===== src/rtl/cpu_pkg.sv =====
// cpu_pkg: shared CPU definitions.
//   fault_t / FLT_*  - instruction-fetch fault codes
//   imem_state_e     - program-memory load FSM states
//   NOP_INSTR        - encoding of sll $0,$0,0
package cpu_pkg;

    typedef logic [1:0] fault_t;

    localparam fault_t FLT_NONE     = 2'b00;
    localparam fault_t FLT_MISALIGN = 2'b01;
    localparam fault_t FLT_RANGE    = 2'b10;
    localparam fault_t FLT_NOTREADY = 2'b11;

    typedef enum logic [1:0] {
        ST_EMPTY   = 2'd0,
        ST_LOADING = 2'd1,
        ST_READY   = 2'd2
    } imem_state_e;

    localparam logic [31:0] NOP_INSTR = 32'h0000_0000;

endpackage


===== src/rtl/prog_imem_if.sv =====
// prog_imem_if: program-load and instruction-fetch bus of prog_imem.
//   master - loader/core side: drives load_* and fetch_*, sees status + instr
//   slave  - memory side
interface prog_imem_if import cpu_pkg::*; #(
    parameter int DEPTH_WORDS = 64,
    parameter int ADDR_W      = 32
);
    localparam int PLEN_W = $clog2(DEPTH_WORDS) + 1;

    logic              load_start;
    logic              load_valid;
    logic [31:0]       load_data;
    logic              load_last;
    logic              load_busy;
    logic              load_overflow;
    logic [PLEN_W-1:0] prog_len;

    logic              fetch_en;
    logic [ADDR_W-1:0] fetch_addr;
    logic [31:0]       instr;
    logic              instr_valid;
    fault_t            fetch_fault;

    modport master (
        output load_start, load_valid, load_data, load_last, fetch_en, fetch_addr,
        input  load_busy, load_overflow, prog_len, instr, instr_valid, fetch_fault
    );

    modport slave (
        input  load_start, load_valid, load_data, load_last, fetch_en, fetch_addr,
        output load_busy, load_overflow, prog_len, instr, instr_valid, fetch_fault
    );

endinterface


===== src/rtl/imem_load_ctrl.sv =====
// imem_load_ctrl: load FSM for prog_imem.
//   in : clk, rst (sync, active high), load_start, load_valid, load_last
//   out: wr_en/wr_idx (storage write port), state, prog_len, load_overflow
module imem_load_ctrl import cpu_pkg::*; #(
    parameter int DEPTH_WORDS = 64,
    parameter int IDX_W       = $clog2(DEPTH_WORDS),
    parameter int PLEN_W      = $clog2(DEPTH_WORDS) + 1
) (
    input  logic              clk,
    input  logic              rst,
    input  logic              load_start,
    input  logic              load_valid,
    input  logic              load_last,
    output logic              wr_en,
    output logic [IDX_W-1:0]  wr_idx,
    output imem_state_e       state,
    output logic [PLEN_W-1:0] prog_len,
    output logic              load_overflow
);

    localparam logic [PLEN_W-1:0] FULL = PLEN_W'(DEPTH_WORDS);

    imem_state_e       state_q, state_d;
    logic [PLEN_W-1:0] plen_q, plen_d;
    logic              ovf_q, ovf_d;

    always_comb begin
        state_d = state_q;
        plen_d  = plen_q;
        ovf_d   = ovf_q;
        wr_en   = 1'b0;
        if (load_start) begin
            // restart beats any word offered in the same cycle
            state_d = ST_LOADING;
            plen_d  = '0;
            ovf_d   = 1'b0;
        end else if (state_q == ST_LOADING && load_valid) begin
            if (plen_q == FULL) begin
                ovf_d = 1'b1;
            end else begin
                wr_en  = 1'b1;
                plen_d = plen_q + PLEN_W'(1);
            end
            if (load_last) state_d = ST_READY;
        end
    end

    always_ff @(posedge clk) begin
        if (rst) begin
            state_q <= ST_EMPTY;
            plen_q  <= '0;
            ovf_q   <= 1'b0;
        end else begin
            state_q <= state_d;
            plen_q  <= plen_d;
            ovf_q   <= ovf_d;
        end
    end

    // Words are written in order from 0 and the count saturates at full,
    // so the count doubles as the write pointer; it never wraps.
    assign wr_idx        = plen_q[IDX_W-1:0];
    assign state         = state_q;
    assign prog_len      = plen_q;
    assign load_overflow = ovf_q;

endmodule


===== src/rtl/prog_imem.sv =====
// prog_imem: loadable instruction memory with registered, checked fetch.
//   clk, rst           - clock, synchronous active-high reset
//   bus (slave)        - program-load port (load_*, status) and fetch port
//                        (fetch_en/fetch_addr in, instr/instr_valid/fetch_fault
//                        out, one cycle after the request)
module prog_imem import cpu_pkg::*; #(
    parameter int          DEPTH_WORDS = 64,
    parameter int          ADDR_W      = 32,
    parameter logic [31:0] NOP_WORD    = NOP_INSTR
) (
    input  logic       clk,
    input  logic       rst,
    prog_imem_if.slave bus
);

    localparam int IDX_W  = $clog2(DEPTH_WORDS);
    localparam int PLEN_W = IDX_W + 1;
    // compare width large enough for both the address and 4*prog_len
    localparam int CW     = (ADDR_W > PLEN_W + 2) ? ADDR_W : PLEN_W + 2;

    logic              wr_en;
    logic [IDX_W-1:0]  wr_idx;
    imem_state_e       state;
    logic [PLEN_W-1:0] prog_len;
    logic              load_overflow;

    imem_load_ctrl #(
        .DEPTH_WORDS (DEPTH_WORDS),
        .IDX_W       (IDX_W),
        .PLEN_W      (PLEN_W)
    ) u_ctrl (
        .clk           (clk),
        .rst           (rst),
        .load_start    (bus.load_start),
        .load_valid    (bus.load_valid),
        .load_last     (bus.load_last),
        .wr_en         (wr_en),
        .wr_idx        (wr_idx),
        .state         (state),
        .prog_len      (prog_len),
        .load_overflow (load_overflow)
    );

    // Storage is deliberately not reset; words past prog_len are fenced
    // off by the range check instead. Words are stored as delivered, so
    // bits [31:24] hold byte 0 (big-endian).
    logic [31:0] mem_q [DEPTH_WORDS];

    always_ff @(posedge clk) begin
        if (wr_en) mem_q[wr_idx] <= bus.load_data;
    end

    logic [IDX_W-1:0] rd_idx;
    logic [CW-1:0]    addr_ext, lim_ext;

    assign rd_idx   = bus.fetch_addr[2 +: IDX_W];
    // full-width compare also catches nonzero bits above the word index
    assign addr_ext = CW'(bus.fetch_addr);
    assign lim_ext  = CW'({prog_len, 2'b00});

    logic [31:0] instr_q, instr_d;
    logic        valid_q, valid_d;
    fault_t      fault_q, fault_d;

    always_comb begin
        instr_d = instr_q;
        valid_d = valid_q;
        fault_d = fault_q;
        if (bus.fetch_en) begin
            instr_d = NOP_WORD;
            valid_d = 1'b0;
            // a restart pulse blocks fetch at the same edge it leaves READY
            if (state != ST_READY || bus.load_start) begin
                fault_d = FLT_NOTREADY;
            end else if (bus.fetch_addr[1:0] != 2'b00) begin
                fault_d = FLT_MISALIGN;
            end else if (addr_ext >= lim_ext) begin
                fault_d = FLT_RANGE;
            end else begin
                fault_d = FLT_NONE;
                instr_d = mem_q[rd_idx];
                valid_d = 1'b1;
            end
        end
    end

    always_ff @(posedge clk) begin
        if (rst) begin
            instr_q <= NOP_WORD;
            valid_q <= 1'b0;
            fault_q <= FLT_NONE;
        end else begin
            instr_q <= instr_d;
            valid_q <= valid_d;
            fault_q <= fault_d;
        end
    end

    assign bus.instr         = instr_q;
    assign bus.instr_valid   = valid_q;
    assign bus.fetch_fault   = fault_q;
    assign bus.load_busy     = (state == ST_LOADING);
    assign bus.load_overflow = load_overflow;
    assign bus.prog_len      = prog_len;

endmodule


===== src/flat_wrapper.sv =====
// flat-port wrapper written by rule: the top's interface ports become plain ports
module prog_imem_flat import cpu_pkg::*;
#(
    parameter int          DEPTH_WORDS = 64,
    parameter int          ADDR_W      = 32,
    parameter logic [31:0] NOP_WORD    = NOP_INSTR
)
  (clk, rst, bus_load_start, bus_load_valid, bus_load_data, bus_load_last, bus_fetch_en, bus_fetch_addr, bus_load_busy, bus_load_overflow, bus_prog_len, bus_instr, bus_instr_valid, bus_fetch_fault);
  prog_imem_if #(.DEPTH_WORDS(DEPTH_WORDS), .ADDR_W(ADDR_W)) bus_i ();
  input  logic clk;
  input  logic rst;
  input wire logic [$bits(bus_i.load_start)-1:0] bus_load_start;
  input wire logic [$bits(bus_i.load_valid)-1:0] bus_load_valid;
  input wire logic [$bits(bus_i.load_data)-1:0] bus_load_data;
  input wire logic [$bits(bus_i.load_last)-1:0] bus_load_last;
  input wire logic [$bits(bus_i.fetch_en)-1:0] bus_fetch_en;
  input wire logic [$bits(bus_i.fetch_addr)-1:0] bus_fetch_addr;
  output wire logic [$bits(bus_i.load_busy)-1:0] bus_load_busy;
  output wire logic [$bits(bus_i.load_overflow)-1:0] bus_load_overflow;
  output wire logic [$bits(bus_i.prog_len)-1:0] bus_prog_len;
  output wire logic [$bits(bus_i.instr)-1:0] bus_instr;
  output wire logic [$bits(bus_i.instr_valid)-1:0] bus_instr_valid;
  output wire logic [$bits(bus_i.fetch_fault)-1:0] bus_fetch_fault;
  assign bus_i.load_start = bus_load_start;
  assign bus_i.load_valid = bus_load_valid;
  assign bus_i.load_data = bus_load_data;
  assign bus_i.load_last = bus_load_last;
  assign bus_i.fetch_en = bus_fetch_en;
  assign bus_i.fetch_addr = bus_fetch_addr;
  assign bus_load_busy = bus_i.load_busy;
  assign bus_load_overflow = bus_i.load_overflow;
  assign bus_prog_len = bus_i.prog_len;
  assign bus_instr = bus_i.instr;
  assign bus_instr_valid = bus_i.instr_valid;
  assign bus_fetch_fault = bus_i.fetch_fault;
  prog_imem #(.DEPTH_WORDS(DEPTH_WORDS), .ADDR_W(ADDR_W), .NOP_WORD(NOP_WORD)) u_core (.clk(clk), .rst(rst), .bus(bus_i));
endmodule

===== config.mk =====
export PLATFORM = ihp-sg13g2
export DESIGN_NAME = prog_imem_flat
export DESIGN_NICKNAME = d
export VERILOG_FILES = /design/src/rtl/cpu_pkg.sv /design/src/rtl/prog_imem_if.sv /design/src/rtl/imem_load_ctrl.sv /design/src/rtl/prog_imem.sv /design/src/flat_wrapper.sv
export SDC_FILE = /design/constraint.sdc
export NUM_CORES = 2
export LEC_CHECK = 0
export ABC_CLOCK_PERIOD_IN_PS = 3390
export BUFFER_PORTS_ARGS = -buffer_cell sg13g2_buf_2
export CAP_MARGIN = 20
export CORE_ASPECT_RATIO = 0.9
export CORE_MARGIN = 20
export CORE_UTILIZATION = 35
export DETAILED_ROUTE_END_ITERATION = 10
export PLACE_DENSITY = 0.54
export SLEW_MARGIN = 20
export SYNTH_ARGS = -nofsm -noshare
export SYNTH_HDL_FRONTEND = slang
export SYNTH_HIERARCHICAL = 1
export SYNTH_SLANG_ARGS = --single-unit

===== constraint.sdc =====
create_clock -name clk -period 3.39 [get_ports clk]
set_input_delay 0.678 -clock clk [delete_from_list [all_inputs] [get_ports clk]]
set_output_delay 0.678 -clock clk [all_outputs]
set_load 0.05 [all_outputs]

==> flow_summary.toml <==
[pwr]
p_total_w = 0.0601
leakage_nw = 19900
seqPwrFrac = 0.560
clkPwrFrac = 0.405
p_sw_frac = 0.156
p_switching_w = 0.00937
powerDensity_mw_per_mm2 = 286
pwr-share-comb = 0.035
p_int_w = 0.0508
ir_drop_uv = 8260

[worst_setup_path]
path_buf_inv = 2
crit_type = "reg2reg"
r2r_end = "u_core/mem_q[37][28]$_DFFE_PP_"
regToRegStartpoint = "u_core/u_ctrl/prog_len[3]$_SDFFE_PP0P_"
cp.arrival_ps = 3320
required_ps = 3700
max_stage_delay_ps = 540
cp-start-kind = "flop"
crit_chain = "or3_1 > nor4_2 > nor3_1 > nand2_1 > nand2b_1 > nor2_1 > buf_4 > buf_1 > mux2_1"
cp_slowest_cell = "nor2_1"
r2r_cells = 9
worstSetupEndpointType = "flop"
path_max_fanout = 8
critPathTopFamily = "simple AND/OR/NAND/NOR gates"
reg2reg_slack_ps = 380

[synth]
synth_xor_area_frac = 0.000490
yosys.area_share.simple = 0.0164
yosysMostFrequentCell = "mux2_1"
synth_area_mm2 = 0.178
synthMuxAreaShare = 0.333
yosys.area.top_type = "dfrbpq_1"
ys_seq_area_frac = 0.577
synth-main-ff-cell = "dfrbpq_1"
synth_common_cells = "mux2_1, dfrbpq_1, mux4_1"
yosysWarnings = 5
synth_area_leaders = "dfrbpq_1, mux2_1, mux4_1"
yosys.area.top_type_share = 0.577
synthCells = 6132
ys_seq_elements = 2093
synthDistinctLibCells = 38
synth_compound_gate_area_share = 0.0159
syn_avg_cell_area_um2 = 29.0
synth_comb_area_leader = "multiplexers"

[route]
routed_wirelength_mm = 444
routedWlPerCell_um = 49.4
via_count = 56300
drtIter0Drc = 2732
drt-pass1-iter-count = 5
via_per_inst = 6.26
antenna_left = 0
drc = 0

[layout]
utilization = 0.416
drive_gt1_frac = 0.0993
fin_nets = 9023
area_growth_pct = 18.2
seqCellArea_mm2 = 0.103
fillers = 28600
multi_input_area_mm2 = 0.0650

[floorplanning]
ios = 114
rows = 178
die_w_um = 791
die_area_mm2 = 0.567
core_area_mm2 = 0.505
die_h_um = 716
start_util = 0.352
tap_cells = 0

[clock_tree]
cts_inserted_buffers = 335
hold_buffers = 0
cts_tree = "built"
ctsResizeCount = 0
path_clk_slew_ps = 20
clockBufferDepth = 4
htreeDepth = 6
cts_root_buf = "buf_16"
cts.sink_count = 2093
clk_latency_ps = 450
cts_setup_buffers = 0

[sta]
slew_headroom = 0.656
max_freq_ghz = 0.333
fin_crit_sh = 0.887
fin_worst_skew_ps = 22.7
fin_crit_ps = 3010
drv_slew = 0
hold_violations = 0
fin_tns_setup_ps = 0
drv_fanout = 0
rsz0062_at_grt = "false"
setup_violations = 0
worstMarginPinSlew_ps = 863

[job]
maxCapViolCount = 0

[worst_hold_path]
min_from = "u_core/bus.instr[25]$_SDFFE_PP0P_"
whs_endpoint = "u_core/bus.instr[25]$_SDFFE_PP0P_"
worst_hold_path.num_cells = 2
hold_class = "reg2reg"

[global_route]
first_global_vias = 61600
grt_antenna_before_repair = 12
grt_pass1_wl_mm = 605
gr-total-overflow = 0
grt.total_usage = 0.0980
grt_max_degree = 9

[place]
place_congestion = 0.463
place_hpwl_mm = 335
port-buffer-count = 113

[outcome]
outcome = "finished, final reports clean"
## routing by layer
layer   vias to the layer above  track usage  routed length (um)
Metal1                    28400            -                   -
Metal2                    27200        0.217              220000
Metal3                      658        0.176              216000
Metal4                       16      0.00210                7740
Metal5                        -    0.0000769                 187
## registers in the layout, indices dropped and copies added, names as in the netlist
| register | cells |
|---|---|
| u_core/u_ctrl/prog_len | 7 |
| u_core/mem_q | 2048 |
| u_core/u_ctrl/state | 2 |
| u_core/bus.instr | 32 |
| u_core/bus.instr_valid | 1 |
| u_core/u_ctrl/load_overflow | 1 |
| u_core/bus.fetch_fault | 2 |
## worst register-to-register path: stages (launching register included)
cell and delay (ps):
dfrbpq_1 360, or3_1 180, nor4_2 60, nor3_1 410, nand2_1 220, nand2b_1 270
nor2_1 540, buf_4 390, buf_1 240, mux2_1 200
## logic make-up (layout without fill, tap and decap cells)
logic type,count (synthesis),in the layout
muxes,2651,2651
and+or+nand+nor,335,335
DFF,2093,2093
AOI/OAI and AO/OA,281,281
buffers and inverters,764,1535
xor gates and xnor gates,6,6
other,2,2095
## power groups by stage
stage	sequential, W	combinational [W]	clock, W
2_1_floorplan	0.0339	0.00160	0
3_3_place_gp	0.0339	0.00208	0
3_5_place_dp	0.0339	0.00208	0
4_1_cts	0.0337	0.00208	0.0244
5_1_grt	0.0337	0.00227	0.0253
6_report	0.0337	0.00211	0.0244
## area by class of cell
cell class,count,share of cell area
Sequential cell,2093,0.488
Tie cell,2093,0.0723
Clock buffer,378,0.0815
Timing Repair Buffer,1137,0.0481
Antenna cell,2,0.0000518
Multi-Input combinational cell,3273,0.309
Inverter,20,0.000544
## how the worst max path moves through the flow
| stage | from | end | slack [ps] | cells after the start |
|---|---|---|---|---|
| after floorplan | bus_load_valid | u_core/mem_q[48][21]$_DFFE_PP_ | 1350 | 12 |
| after global placement | bus_load_valid | u_core/mem_q[37][21]$_DFFE_PP_ | 60 | 9 |
| after detailed placement | bus_load_valid | u_core/mem_q[37][28]$_DFFE_PP_ | 30 | 9 |
| after CTS | u_core/u_ctrl/prog_len[3]$_SDFFE_PP0P_ | u_core/mem_q[37][28]$_DFFE_PP_ | 450 | 9 |
| after global routing | u_core/u_ctrl/prog_len[3]$_SDFFE_PP0P_ | u_core/mem_q[37][28]$_DFFE_PP_ | 240 | 9 |
| final | u_core/u_ctrl/prog_len[3]$_SDFFE_PP0P_ | u_core/mem_q[37][28]$_DFFE_PP_ | 380 | 9 |
## cell usage in the layout (no fill, tap or decap), types with 23 or more instances in the layout
master | synthesis | final
mux4_1 | 554 | 554
nor2_1 | 83 | 83
o21ai_1 | 80 | 80
tiehi | 2 | 2093
a21oi_1 | 75 | 75
nand2_1 | 80 | 80
nor2b_1 | 23 | 23
a22oi_1 | 112 | 112
buf_2 | 87 | 371
dfrbpq_1 | 2093 | 2093
mux2_1 | 2097 | 2097
buf_4 | 203 | 87
buf_1 | 275 | 648
buf_16 | 8 | 379
nand2b_1 | 49 | 49
buf_8 | 171 | 30
## through the flow
stage | cell area [um^2] | instances | worst slack, ps | hold WS, ps
5_1_grt | 210000 | 8994 | 240 | 290
4_1_cts | 210000 | 8994 | 447 | 282
3_5_place_dp | 193000 | 8616 | 31.0 | 281
6_report | 210000 | 8996 | 383 | 287
2_1_floorplan | 193000 | 8223 | 1350 | 289
3_3_place_gp | 193000 | 8616 | 64.3 | 276
(Power assumes the default switching activity.)
